[src/rtl/rsa_word_bridge.sv]
// Word-stream bridge between a host and an RSA core.
// The host writes msg, key and modulus as one frame of 3*NWORD words, least significant word
// first. The bridge presents the assembled operands to the core and waits for the result. It
// then streams the result back to the host as NWORD words, with m_last on the final word.
//
// Ports:
//   clk, rst                       clock; asynchronous active-low reset
//   s_valid/s_ready/s_data         host write stream (operand words)
//   core_valid/core_ready          operand handshake toward the RSA core
//   core_msg/core_key/core_modulus assembled operands, held stable while core_valid
//   res_valid/res_ready/res_crypto result handshake from the RSA core
//   m_valid/m_ready/m_data/m_last  host read stream (result words)
module rsa_word_bridge #(
    parameter int unsigned KEY_W  = 256,
    parameter int unsigned WORD_W = 32
) (
    input  logic              clk,
    input  logic              rst,
    input  logic              s_valid,
    output logic              s_ready,
    input  logic [WORD_W-1:0] s_data,
    output logic              core_valid,
    input  logic              core_ready,
    output logic [KEY_W-1:0]  core_msg,
    output logic [KEY_W-1:0]  core_key,
    output logic [KEY_W-1:0]  core_modulus,
    input  logic              res_valid,
    output logic              res_ready,
    input  logic [KEY_W-1:0]  res_crypto,
    output logic              m_valid,
    input  logic              m_ready,
    output logic [WORD_W-1:0] m_data,
    output logic              m_last
);

    localparam int unsigned NWORD = KEY_W / WORD_W;
    localparam int unsigned CNT_W = $clog2(3 * NWORD);
    localparam int unsigned SEL_W = (NWORD > 1) ? $clog2(NWORD) : 1;

    localparam logic [CNT_W-1:0] LoadLast = CNT_W'(3 * NWORD - 1);
    localparam logic [CNT_W-1:0] SendLast = CNT_W'(NWORD - 1);
    localparam logic [CNT_W-1:0] NwordCnt = CNT_W'(NWORD);

    typedef enum logic [1:0] {
        StLoad,
        StIssue,
        StWait,
        StSend
    } state_e;

    state_e                       state_q, state_d;
    logic [CNT_W-1:0]             cnt_q, cnt_d;
    logic [NWORD-1:0][WORD_W-1:0] msg_q, key_q, mod_q, result_q;

    logic             load_fire;
    logic             res_fire;
    logic [1:0]       field_sel;
    logic [SEL_W-1:0] word_sel;

    // Status outputs decode the registered state only.
    assign s_ready    = (state_q == StLoad);
    assign core_valid = (state_q == StIssue);
    assign res_ready  = (state_q == StWait);
    assign m_valid    = (state_q == StSend);

    assign load_fire = s_valid && s_ready;
    assign res_fire  = res_valid && res_ready;

    // While loading, cnt walks msg, key and modulus in turn; while sending it indexes the result.
    assign field_sel = 2'(cnt_q / NwordCnt);
    assign word_sel  = SEL_W'(cnt_q % NwordCnt);

    assign core_msg     = msg_q;
    assign core_key     = key_q;
    assign core_modulus = mod_q;

    assign m_data = result_q[word_sel];
    assign m_last = (state_q == StSend) && (cnt_q == SendLast);

    always_comb begin
        state_d = state_q;
        cnt_d   = cnt_q;
        unique case (state_q)
            StLoad: begin
                if (s_valid) begin
                    if (cnt_q == LoadLast) begin
                        cnt_d   = '0;
                        state_d = StIssue;
                    end else begin
                        cnt_d = cnt_q + CNT_W'(1);
                    end
                end
            end
            StIssue: begin
                if (core_ready) begin
                    state_d = StWait;
                end
            end
            StWait: begin
                if (res_valid) begin
                    cnt_d   = '0;
                    state_d = StSend;
                end
            end
            StSend: begin
                if (m_ready) begin
                    if (cnt_q == SendLast) begin
                        cnt_d   = '0;
                        state_d = StLoad;
                    end else begin
                        cnt_d = cnt_q + CNT_W'(1);
                    end
                end
            end
            default: begin
                state_d = StLoad;
                cnt_d   = '0;
            end
        endcase
    end

    always_ff @(posedge clk or negedge rst) begin
        if (!rst) begin
            state_q <= StLoad;
            cnt_q   <= '0;
        end else begin
            state_q <= state_d;
            cnt_q   <= cnt_d;
        end
    end

    // Operand and result registers keep their contents until overwritten by a new transfer.
    always_ff @(posedge clk or negedge rst) begin
        if (!rst) begin
            msg_q    <= '0;
            key_q    <= '0;
            mod_q    <= '0;
            result_q <= '0;
        end else begin
            if (load_fire) begin
                case (field_sel)
                    2'd0:    msg_q[word_sel] <= s_data;
                    2'd1:    key_q[word_sel] <= s_data;
                    2'd2:    mod_q[word_sel] <= s_data;
                    default: ;
                endcase
            end
            if (res_fire) begin
                result_q <= res_crypto;
            end
        end
    end

endmodule

[config.mk]
export PLATFORM = asap7
export DESIGN_NAME = rsa_word_bridge
export DESIGN_NICKNAME = d
export VERILOG_FILES = /design/src/rtl/rsa_word_bridge.sv
export SDC_FILE = /design/constraint.sdc
export NUM_CORES = 1
export LEC_CHECK = 0
export ABC_AREA = 1
export BUFFER_PORTS_ARGS = -buffer_cell BUFx2_ASAP7_75t_R
export CAP_MARGIN = 20
export CORE_ASPECT_RATIO = 0.75
export CORE_MARGIN = 1.5
export CORE_UTILIZATION = 55
export CORNER = WC
export DETAILED_ROUTE_END_ITERATION = 7
export HOLD_SLACK_MARGIN = 2.0
export PLACE_DENSITY = 0.87
export RECOVER_POWER = 50
export SYNTH_ARGS = -nofsm -noshare
export SYNTH_HDL_FRONTEND = slang
export SYNTH_SLANG_ARGS = --single-unit
[constraint.sdc]
# times in ps, capacitances in fF
create_clock -name clk -period 510 [get_ports clk]
set_input_delay 76.5 -clock clk [delete_from_list [all_inputs] [get_ports clk]]
set_output_delay 76.5 -clock clk [all_outputs]
set_load 2 [all_outputs]
==> qor.yml, run 1 <==
timing:
  whs_ps: 15.95
  worst_slew_margin_rel: -0.8439
  worstMarginPinSlew_ps: 590.1
  period_minus_slack_ps: 641.2
  fin_tns_setup_ps: -10349
  setup_violations: 265
  fmax_mhz: 1560
  drv_slew: 575
  rsz0062_at_grt: "true"
  hold_viol: 0
  fin_crit_sh: 1.257
  finalWorstSetupSlack_ps: -131.2
  skew_ps: 19.22
die:
  ioPinCount: 1099
  die_x_um: 44.97
  num_rows: 116
  core_area_um2: 1312
  dieArea_um2: 1550
  start_util: 0.5536
  fp.dieH_um: 34.48
placement:
  port_buffers: 1098
  dpl.cell_count: 7256
  dpl_cell_area_um2: 852.9
  globalplace.congestion: 0.6237
  hpwl_mm: 17.49
routing:
  first_iter_violations: 1936
  wirelength_mm: 26.49
  vias_per_cell: 7.698
  ant_nets: 0
  firstDrtPassIters: 5
  drcViolationCount: 0
  dr_total_vias: 63840
  wl_per_cell_um: 3.194
final_layout:
  layout.cells.non_filler: 8293
  layout.nets: 8253
  design_area_um2: 955.8
  layout_common_cells: "BUFx2 (2082), DFFASRHQNx1 (1031), TIEHIx1 (1031)"
  layout_commonest_cell: "BUFx2"
  areaGrowthSynthToFinish_pct: 31.55
  drive_gt1_frac: 0.3395
  num_antenna_cells: 0
clocking:
  ctsHtreeMaxLevel: 2
  cts_tree: "done"
  cts_buffers: 53
  clock-sinks: 1031
  clock_latency_ps: 161
  root_buffer: "BUFx8"
  clkTransAtPathRegs_ps: 27
  clk_path_buf_depth: 3
global_routing:
  grtUsagem4: 0.08014
  grt_pass1_vias: 55520
  grt_use_m3: 0.4140
  grt-busiest-layer: "M3"
  m2_usage: 0.3859
  grt_max_degree: 84
  grt_util_all_layers: 0.1948
  grt_pass1_wl_mm: 36.65
  overflow: 0
logic_synthesis:
  synth-seq-area-share: 0.5379
  yosysUniqueCellTypes: 27
  synth_area_leaders: "DFFASRHQNx1 (54%), OAI21x1 (12%), NOR2x1 (6.7%)"
  ys_ff_latch: 1031
  synthCells: 4992
  netlist_area_um2: 726.6
  synth_top_cell_by_area: "DFFASRHQNx1"
  yosysWarnings: 1
  synth_top_area_frac: 0.5379
  synth.avg_cell_area_um2: 0.1455
run_status:
  status: "finished, violations left"
  violations: "slew limit, setup timing"
setup_path:
  ff2ff_setup_slack_ps: -73
  start_kind: "flip-flop"
  critPathRequiredTime_ps: 434
  end_kind: "output pin"
  critPathKind: "flip-flop to output pin"
  cp_max_fo: 16
  arrival_ps: 565
job:
  drv_cap: 0
hold_path:
  min_path_type: "input port to flip-flop"
power_and_ir_drop:
  vdd.ir_drop.worst_uv: 4785
  p_per_area_nw_per_um2: 7377
  p_leak_nw: 10830
-- cells in the mapped netlist --
library cell	n
TIEHIx1	1
INVx2	7
AO22x1	64
AO21x1	353
AND2x2	4
BUFx4	3
BUFx3	87
OA21x2	224
INVx3	2
NAND2x2	16
DFFASRHQNx1	1031
INVx1	946
OR4x1	1
BUFx6f	23
AND3x1	232
NOR3x1	5
BUFx2	275
OAI22x1	65
NAND2x1	310
OAI21x1	744
NAND3x1	1
AOI21x1	3
NOR2x1	554
OR3x1	33
XOR2x2	2
BUFx5	1
NOR2x2	5
-- logic make-up after synthesis --
logic type,share of synthesized area
AO/OA/AOI/OAI,0.2185
buffers and inverters,0.1010
AND/OR/NAND/NOR,0.1421
flip-flops,0.5379
XOR/XNOR,0.0004415
other,0.00006020
-- where the power goes --
part | switching [mW] | internal (mW) | total, mW
sequential | 0.291 | 2.19 | 2.49
combinational | 1.81 | 1.37 | 3.19
clock | 0.683 | 0.688 | 1.37
total | 2.79 | 4.25 | 7.05
-- critical path, cell delays in order (launching register included) --
cell         delay, ps
DFFASRHQNx1        113
BUFx3               46
NOR2x2              24
BUFx6f              38
BUFx6f              40
AO22x1              44
OAI21x1             21
NAND2x1             33
BUFx2               40
-- worst paths after layout --
check | end | startpoint | cells past startpoint
hold / removal | core_key[242] | s_data[18] | 4
min in group asynchronous | core_key[198] | rst | 4
setup reg to reg | result_q[142] | state_q[1] | 8
setup / recovery | m_data[7] | cnt_q[0] | 8
max in group asynchronous | result_q[79] | rst | 4
hold reg to reg | core_key[35] | core_key[35] | 3
-- metrics by stage --
| step | setup WS [ps] | util | total power, mW |
|---|---|---|---|
| 2_1_floorplan | 39.36 | - | 4.300 |
| 3_3_place_gp | 22.13 | 0.6499 | 4.996 |
| 3_5_place_dp | 22.08 | 0.6499 | 5.038 |
| 4_1_cts | -131.0 | 0.7199 | 6.791 |
| 5_1_grt | -153.7 | 0.7283 | 7.186 |
| 6_report | -131.2 | 0.7283 | 7.051 |
-- what timing repair did --
item / 4_1_cts / 5_1_grt
cloned: 4 / 10
endpoints found under the hold margin: 364 / 0
endpoints found under the setup margin: 36 / 487
pin swaps: 31 / 38
setup buffers: 14 / 34
hold buffers: 877 / 0
-- sequential cells by signal, summed over array words and instances (netlist names) --
| register | flops |
|---|---|
| core_modulus | 256 |
| core_key | 256 |
| state_q | 2 |
| result_q | 256 |
| core_msg | 256 |
| cnt_q | 5 |
-- layout make-up --
| type | instances | area (µm²) |
|---|---|---|
| Multi-Input combinational cell | 2616 | 264.5 |
| Timing Repair Buffer | 2271 | 179.4 |
| Clock buffer | 85 | 20.78 |
| Inverter | 955 | 43.45 |
| Sequential cell | 1031 | 390.8 |
| Tap cell | 291 | 8.486 |
| Fill cell | 5047 | 356.6 |
| Clock inverter | 13 | 3.281 |
| Tie cell | 1031 | 45.10 |
-- layer usage --
layer  vias up  part of all wire  wire length, µm
M1       20430                 -                -
M2       33500              0.23             6148
M3        8343              0.50            13300
M4        1528              0.19             5059
M5          34             0.073             1941
M6           8            0.0014               36
M7           -           0.00019                5
Power figures use the tool's default switching activity.
==> run 2: changes to the inputs <==
SKIP_CTS_REPAIR_TIMING = 1   (was default)
==> qor.yml, run 2 (synthesis results as in run 1) <==
timing:
  fin_crit_sh: 1.268  # +0.01091
  skew_ps: 22.69  # +3.464 ps
  hold_viol: 0  # unchanged
  rsz0062_at_grt: "true"
  fmax_mhz: 1546  # -0.86%
  finalWorstSetupSlack_ps: -136.8  # -5.563 ps
  whs_ps: 9.482  # -6.465 ps
  drv_slew: 575  # unchanged
  period_minus_slack_ps: 646.8  # +5.563 ps
  setup_violations: 251  # -5.3%
  worstMarginPinSlew_ps: 595.5  # +5.412 ps
  worst_slew_margin_rel: -0.8609  # -0.01691
power_and_ir_drop:
  p_sw_frac: 0.3966  # +0.001386
  vdd.ir_drop.worst_uv: 4820  # +0.73%
  power.internal_mw: 4.190  # -1.5%
  clock_power_share: 0.197  # +0.002
  p_seq_frac: 0.357  # +0.004
  combPwrFrac: 0.446  # -0.007
  p_per_area_nw_per_um2: 7366  # -0.15%
  power.net_switching_mw: 2.761  # -0.92%
  p_leak_nw: 10480  # -3.2%
die:
  start_util: 0.5536  # unchanged
  ioPinCount: 1099  # unchanged
  num_rows: 116  # unchanged
  dieArea_um2: 1550  # unchanged
  core_area_um2: 1312  # unchanged
  fp.dieH_um: 34.48  # unchanged
  die_x_um: 44.97  # unchanged
routing:
  first_iter_violations: 2010  # +3.8%
  wl_per_cell_um: 3.164  # -0.96%
  drcViolationCount: 0  # unchanged
  dr_total_vias: 63080  # -1.2%
  firstDrtPassIters: 4  # -1
  vias_per_cell: 7.635  # -0.82%
  wirelength_mm: 26.14  # -1.3%
  ant_nets: 0  # unchanged
final_layout:
  areaGrowthSynthToFinish_pct: 30.09
  drive_gt1_frac: 0.3325  # -0.007085
  layout.nets: 8222  # -0.38%
  final_util: 0.7201  # -0.008120
  seq_area_um2: 390.8  # unchanged
  layout.cells.non_filler: 8262  # -0.37%
  layout_commonest_cell: "BUFx2"
  fill_cells: 5192  # +2.9%
  num_antenna_cells: 0  # unchanged
  design_area_um2: 945.1  # -1.1%
  multi_input_area_um2: 262.8  # -0.62%
  layout_common_cells: "BUFx2 (2094), DFFASRHQNx1 (1031), TIEHIx1 (1031)"
global_routing:
  grt_pass1_vias: 48610  # -12%
  grt_pass1_wl_mm: 32.33  # -12%
  grt_util_all_layers: 0.1717  # -0.02307
  grt_max_degree: 84  # unchanged
  overflow: 0  # unchanged
setup_path:
  start_kind: "flip-flop"
  critPathRequiredTime_ps: 434  # about the same
  r2r-start: "state_q[1]"
  arrival_ps: 570  # +6 ps
  end_kind: "output pin"
  critPathKind: "flip-flop to output pin"
  ff2ff_setup_slack_ps: -70  # +3 ps
  path_common_cell: "BUFx3"
  cp_max_fo: 12  # -4
  rr_endpoint: "result_q[175]"
  worstRegToRegCells: 8  # unchanged
  crit_chain: "BUFx3, NOR2x2, INVx4, BUFx6f, OAI22x1, OAI21x1, NAND2x1, BUFx3"
  crit_slowest_cell: "DFFASRHQNx1"
  max_stage_delay_ps: 114  # about the same
hold_path:
  min_path_type: "input port to flip-flop"
  hold_start: "res_crypto[61]"
  min_to: "result_q[61]"
  worstHoldPathCells: 4  # unchanged
clocking:
  cts_tree: "done"
  clkTransAtPathRegs_ps: 25  # -2 ps
  cts_buffers: 53  # unchanged
  root_buffer: "BUFx8"
  clock-sinks: 1031  # unchanged
  clock_latency_ps: 164  # +3 ps
  clk_path_buf_depth: 3  # unchanged
  ctsHtreeMaxLevel: 2  # unchanged
job:
  drv_cap: 0  # unchanged
placement:
  port_buffers: 1098  # unchanged
  hpwl_mm: 17.49  # unchanged
  dpl_cell_area_um2: 852.9  # unchanged
  globalplace.congestion: 0.6237  # unchanged
  place_ws_ps: 22.08  # unchanged
  dpl.cell_count: 7256  # unchanged
run_status:
  violations: "slew limit, setup timing"
  status: "finished, violations left"
[run 2: cell types whose count changed in the layout (fill, tap and decap cells not counted), moves of 3 or more]
cell / before / now
BUFx12f: 34 / 9
NAND2x1: 287 / 308
NAND2x2: 39 / 18
AO22x1: 49 / 61
AO22x2: 15 / 3
BUFx2: 2082 / 2094
BUFx4f: 13 / 4
BUFx6f: 63 / 54
BUFx5: 3 / 6
[run 2: final cells by class]
class	instances	area share
inverters	955	0.04543
clock inverters	13	0.003471
flip-flops and latches	1031	0.4135
repair inverters	1	0.00006171
tie cells	1031	0.04771
multi-input cells	2616	0.2781
well taps	291	0.008978
repair buffers	2239	0.1808
clock buffers	85	0.02198
[run 2: worst max-delay path by stage]
stage                         from    endpoint  cells past startpoint
after floorplan           cnt_q[0]  m_data[10]                      8
after global placement    cnt_q[0]  m_data[25]                      7
after detailed placement  cnt_q[0]  m_data[19]                      7
after CTS                 cnt_q[0]  m_data[19]                      7
after global routing      cnt_q[1]  m_data[16]                      8
final                     cnt_q[1]  m_data[19]                      8
[run 2: routing by layer]
layer | part of all wire | vias to the layer above | wire length (µm) | GRT usage
M7 | 0 | - | 0 | 0
M5 | 0.066 | 24 | 1736 | 0.05537
M1 | - | 20370 | - | -
M3 | 0.51 | 8163 | 13240 | 0.3559
M6 | 0.0013 | 0 | 33 | 0
M2 | 0.24 | 33120 | 6174 | 0.3617
M4 | 0.19 | 1402 | 4957 | 0.07394
[run 2: power by group through the flow]
stage	clock, mW	sequential (mW)	combinational, mW
after floorplan	0	2.45	1.85
after global placement	0	2.48	2.51
after detailed placement	0	2.49	2.55
after CTS	1.35	2.46	2.56
after global routing	1.41	2.50	3.19
final	1.37	2.48	3.10
[run 2: stage by stage]
stage	total power, mW	setup TNS, ps
CTS	6.367	-5045
floorplan	4.300	0
detailed placement	5.038	0
global placement	4.996	0
global route	7.095	-13182
finish	6.962	-10713
[run 2: critical path, delay by kind of cell (launching register included)]
family,cells,cell delay [ps]
simple gates,2,75
flops,1,114
buf+inv,4,148
compound gates,2,64
==> run 3: changes to the inputs <==
REMOVE_ABC_BUFFERS = 1   (was default)
==> qor.yml, run 3 (synthesis results as in run 1) <==
clocking:
  clkTransAtPathRegs_ps: 28  # +3 ps
  clock-sinks: 1031  # unchanged
  cts_tree: "done"
  cts_buffers: 54  # +1.9%
  clock_latency_ps: 167  # +2 ps
  root_buffer: "BUFx8"
  ctsHtreeMaxLevel: 2  # unchanged
  clk_path_buf_depth: 3  # unchanged
global_routing:
  grt_pass1_wl_mm: 32.92  # +1.8%
  overflow: 0  # unchanged
  grt_util_all_layers: 0.1760  # +0.004290
  grt_pass1_vias: 49360  # +1.5%
  grt_max_degree: 87  # +3.6%
die:
  ioPinCount: 1099  # unchanged
  dieArea_um2: 1550  # unchanged
  core_area_um2: 1312  # unchanged
  fp.dieH_um: 34.48  # unchanged
  num_rows: 116  # unchanged
  start_util: 0.5536  # unchanged
  die_x_um: 44.97  # unchanged
run_status:
  status: "finished, violations left"
  violations: "hold timing, slew limit, setup timing"
job:
  drv_cap: 0  # unchanged
setup_path:
  arrival_ps: 587  # +16 ps
  max_stage_delay_ps: 118  # +4 ps
  worstRegToRegCells: 9  # +1
  critPathKind: "flip-flop to output pin"
  start_kind: "flip-flop"
  critPathRequiredTime_ps: 434  # about the same
  startpoint: "cnt_q[1]"
  rr_endpoint: "result_q[28]"
  r2r-start: "state_q[1]"
  crit_chain: "BUFx3, AND2x4, BUFx12f, AO22x1, OAI21x1, NAND2x1, BUFx3"
  path_common_cell: "BUFx3"
  cp_max_fo: 31  # +19
  endpoint: "m_data[22]"
  crit_slowest_cell: "DFFASRHQNx1"
  ff2ff_setup_slack_ps: -103  # -33 ps
  end_kind: "output pin"
placement:
  port_buffers: 1098  # unchanged
  hpwl_mm: 17.92  # +2.4%
  dpl.cell_count: 7255  # -0.014%
  globalplace.congestion: 0.6332  # +1.5%
hold_path:
  min_path_type: "input port to flip-flop"
timing:
  finalWorstSetupSlack_ps: -153.0  # -16.25 ps
  rsz0062_at_grt: "true"
  fin_tns_setup_ps: -14639  # -3926 ps
  period_minus_slack_ps: 663.0  # +16.25 ps
  whs_ps: -0.8925  # -10.37 ps
  worstMarginPinSlew_ps: 614.5  # +19.04 ps
  worst_slew_margin_rel: -0.9204  # -0.05951
  fmax_mhz: 1508  # -2.5%
  hold_viol: 1  # +1
  fin_crit_sh: 1.300  # +0.03186
  drv_slew: 604  # +5.0%
  setup_violations: 390  # +55%
  skew_ps: 26.81  # +4.124 ps
routing:
  wl_per_cell_um: 3.398  # +7.4%
  vias_per_cell: 7.853  # +2.9%
  first_iter_violations: 2081  # +3.5%
  ant_nets: 0  # unchanged
  drcViolationCount: 0  # unchanged
  dr_total_vias: 64980  # +3.0%
  wirelength_mm: 28.12  # +7.6%
  firstDrtPassIters: 5  # +1
power_and_ir_drop:
  p_per_area_nw_per_um2: 7415  # +0.67%
  combPwrFrac: 0.448  # +0.002
  power.net_switching_mw: 2.827  # +2.4%
  vdd.ir_drop.worst_uv: 4376  # -9.2%
  power.internal_mw: 4.203  # +0.31%
  clock_power_share: 0.195  # -0.002
  p_sw_frac: 0.4015  # +0.004873
  p_leak_nw: 10730  # +2.3%
  p_seq_frac: 0.358  # about the same
final_layout:
  num_antenna_cells: 0  # unchanged
  layout.nets: 8240  # +0.22%
  fill_cells: 4909  # -5.5%
  layout_common_cells: "BUFx2 (2067), DFFASRHQNx1 (1031), TIEHIx1 (1031)"
  layout_commonest_cell: "BUFx2"
  seq_area_um2: 390.8  # unchanged
  multi_input_area_um2: 262.9  # about the same
  drive_gt1_frac: 0.3340  # +0.001588
  layout.cells.non_filler: 8275  # +0.16%
  areaGrowthSynthToFinish_pct: 30.69
## run 3: worst min-delay path by stage
stage          slack, ps  cells past startpoint         start             to
2_1_floorplan         48                      0           rst       cnt_q[0]
3_3_place_gp          94                      3  core_key[52]   core_key[52]
3_5_place_dp          94                      3  core_key[43]   core_key[43]
4_1_cts              -70                      1           rst   result_q[92]
5_1_grt                2                      4    s_data[19]  core_key[243]
6_report            -0.9                      6       m_ready     state_q[1]
## run 3: metrics by stage
| step | hold slack (ps) | instance area (µm²) | setup slack, ps | util | power (mW) |
|---|---|---|---|---|---|
| 2_1_floorplan | 48.25 | 740.2 | -2798 | - | 4.126 |
| 5_1_grt | 2.498 | 949.5 | -162.8 | 0.7235 | 7.147 |
| 3_3_place_gp | 94.30 | 853.6 | 8.215 | 0.6504 | 4.986 |
| 4_1_cts | -70.08 | 876.3 | -173.7 | 0.6677 | 6.336 |
| 6_report | -0.8925 | 949.5 | -153.0 | 0.7235 | 7.041 |
| 3_5_place_dp | 94.49 | 853.6 | 3.689 | 0.6504 | 5.027 |
## run 3: final cells by class
class | count | area share
clock buffer | 84 | 0.02223
clock inverter | 10 | 0.001704
inverter | 955 | 0.04553
multi-input combinational | 2616 | 0.2768
sequential | 1031 | 0.4116
tap | 291 | 0.008937
tie | 1031 | 0.04749
timing repair buffer | 2253 | 0.1854
timing repair inverter | 4 | 0.0003071
## run 3: per-layer routing
layer | GRT usage | routed length, µm | up-vias
M7 | 0.001001 | 21 | -
M6 | 0.0008305 | 65 | 16
M1 | - | - | 20400
M4 | 0.06951 | 5472 | 1896
M2 | 0.3734 | 6201 | 33300
M3 | 0.3514 | 13550 | 9325
M5 | 0.07718 | 2809 | 50
## run 3: power by group through the flow
| stage | registers [mW] | clock network [mW] | logic, mW |
|---|---|---|---|
| after floorplan | 2.36 | 0 | 1.77 |
| after global placement | 2.49 | 0 | 2.49 |
| after detailed placement | 2.50 | 0 | 2.53 |
| after CTS | 2.47 | 1.33 | 2.54 |
| after global routing | 2.52 | 1.40 | 3.23 |
| final | 2.52 | 1.37 | 3.15 |
## run 3: critical path: cells and delay by family (launching register included)
kind	cells	cell delay, ps
simple gates	2	79
compound gates	2	81
flops	1	118
buf+inv	3	125
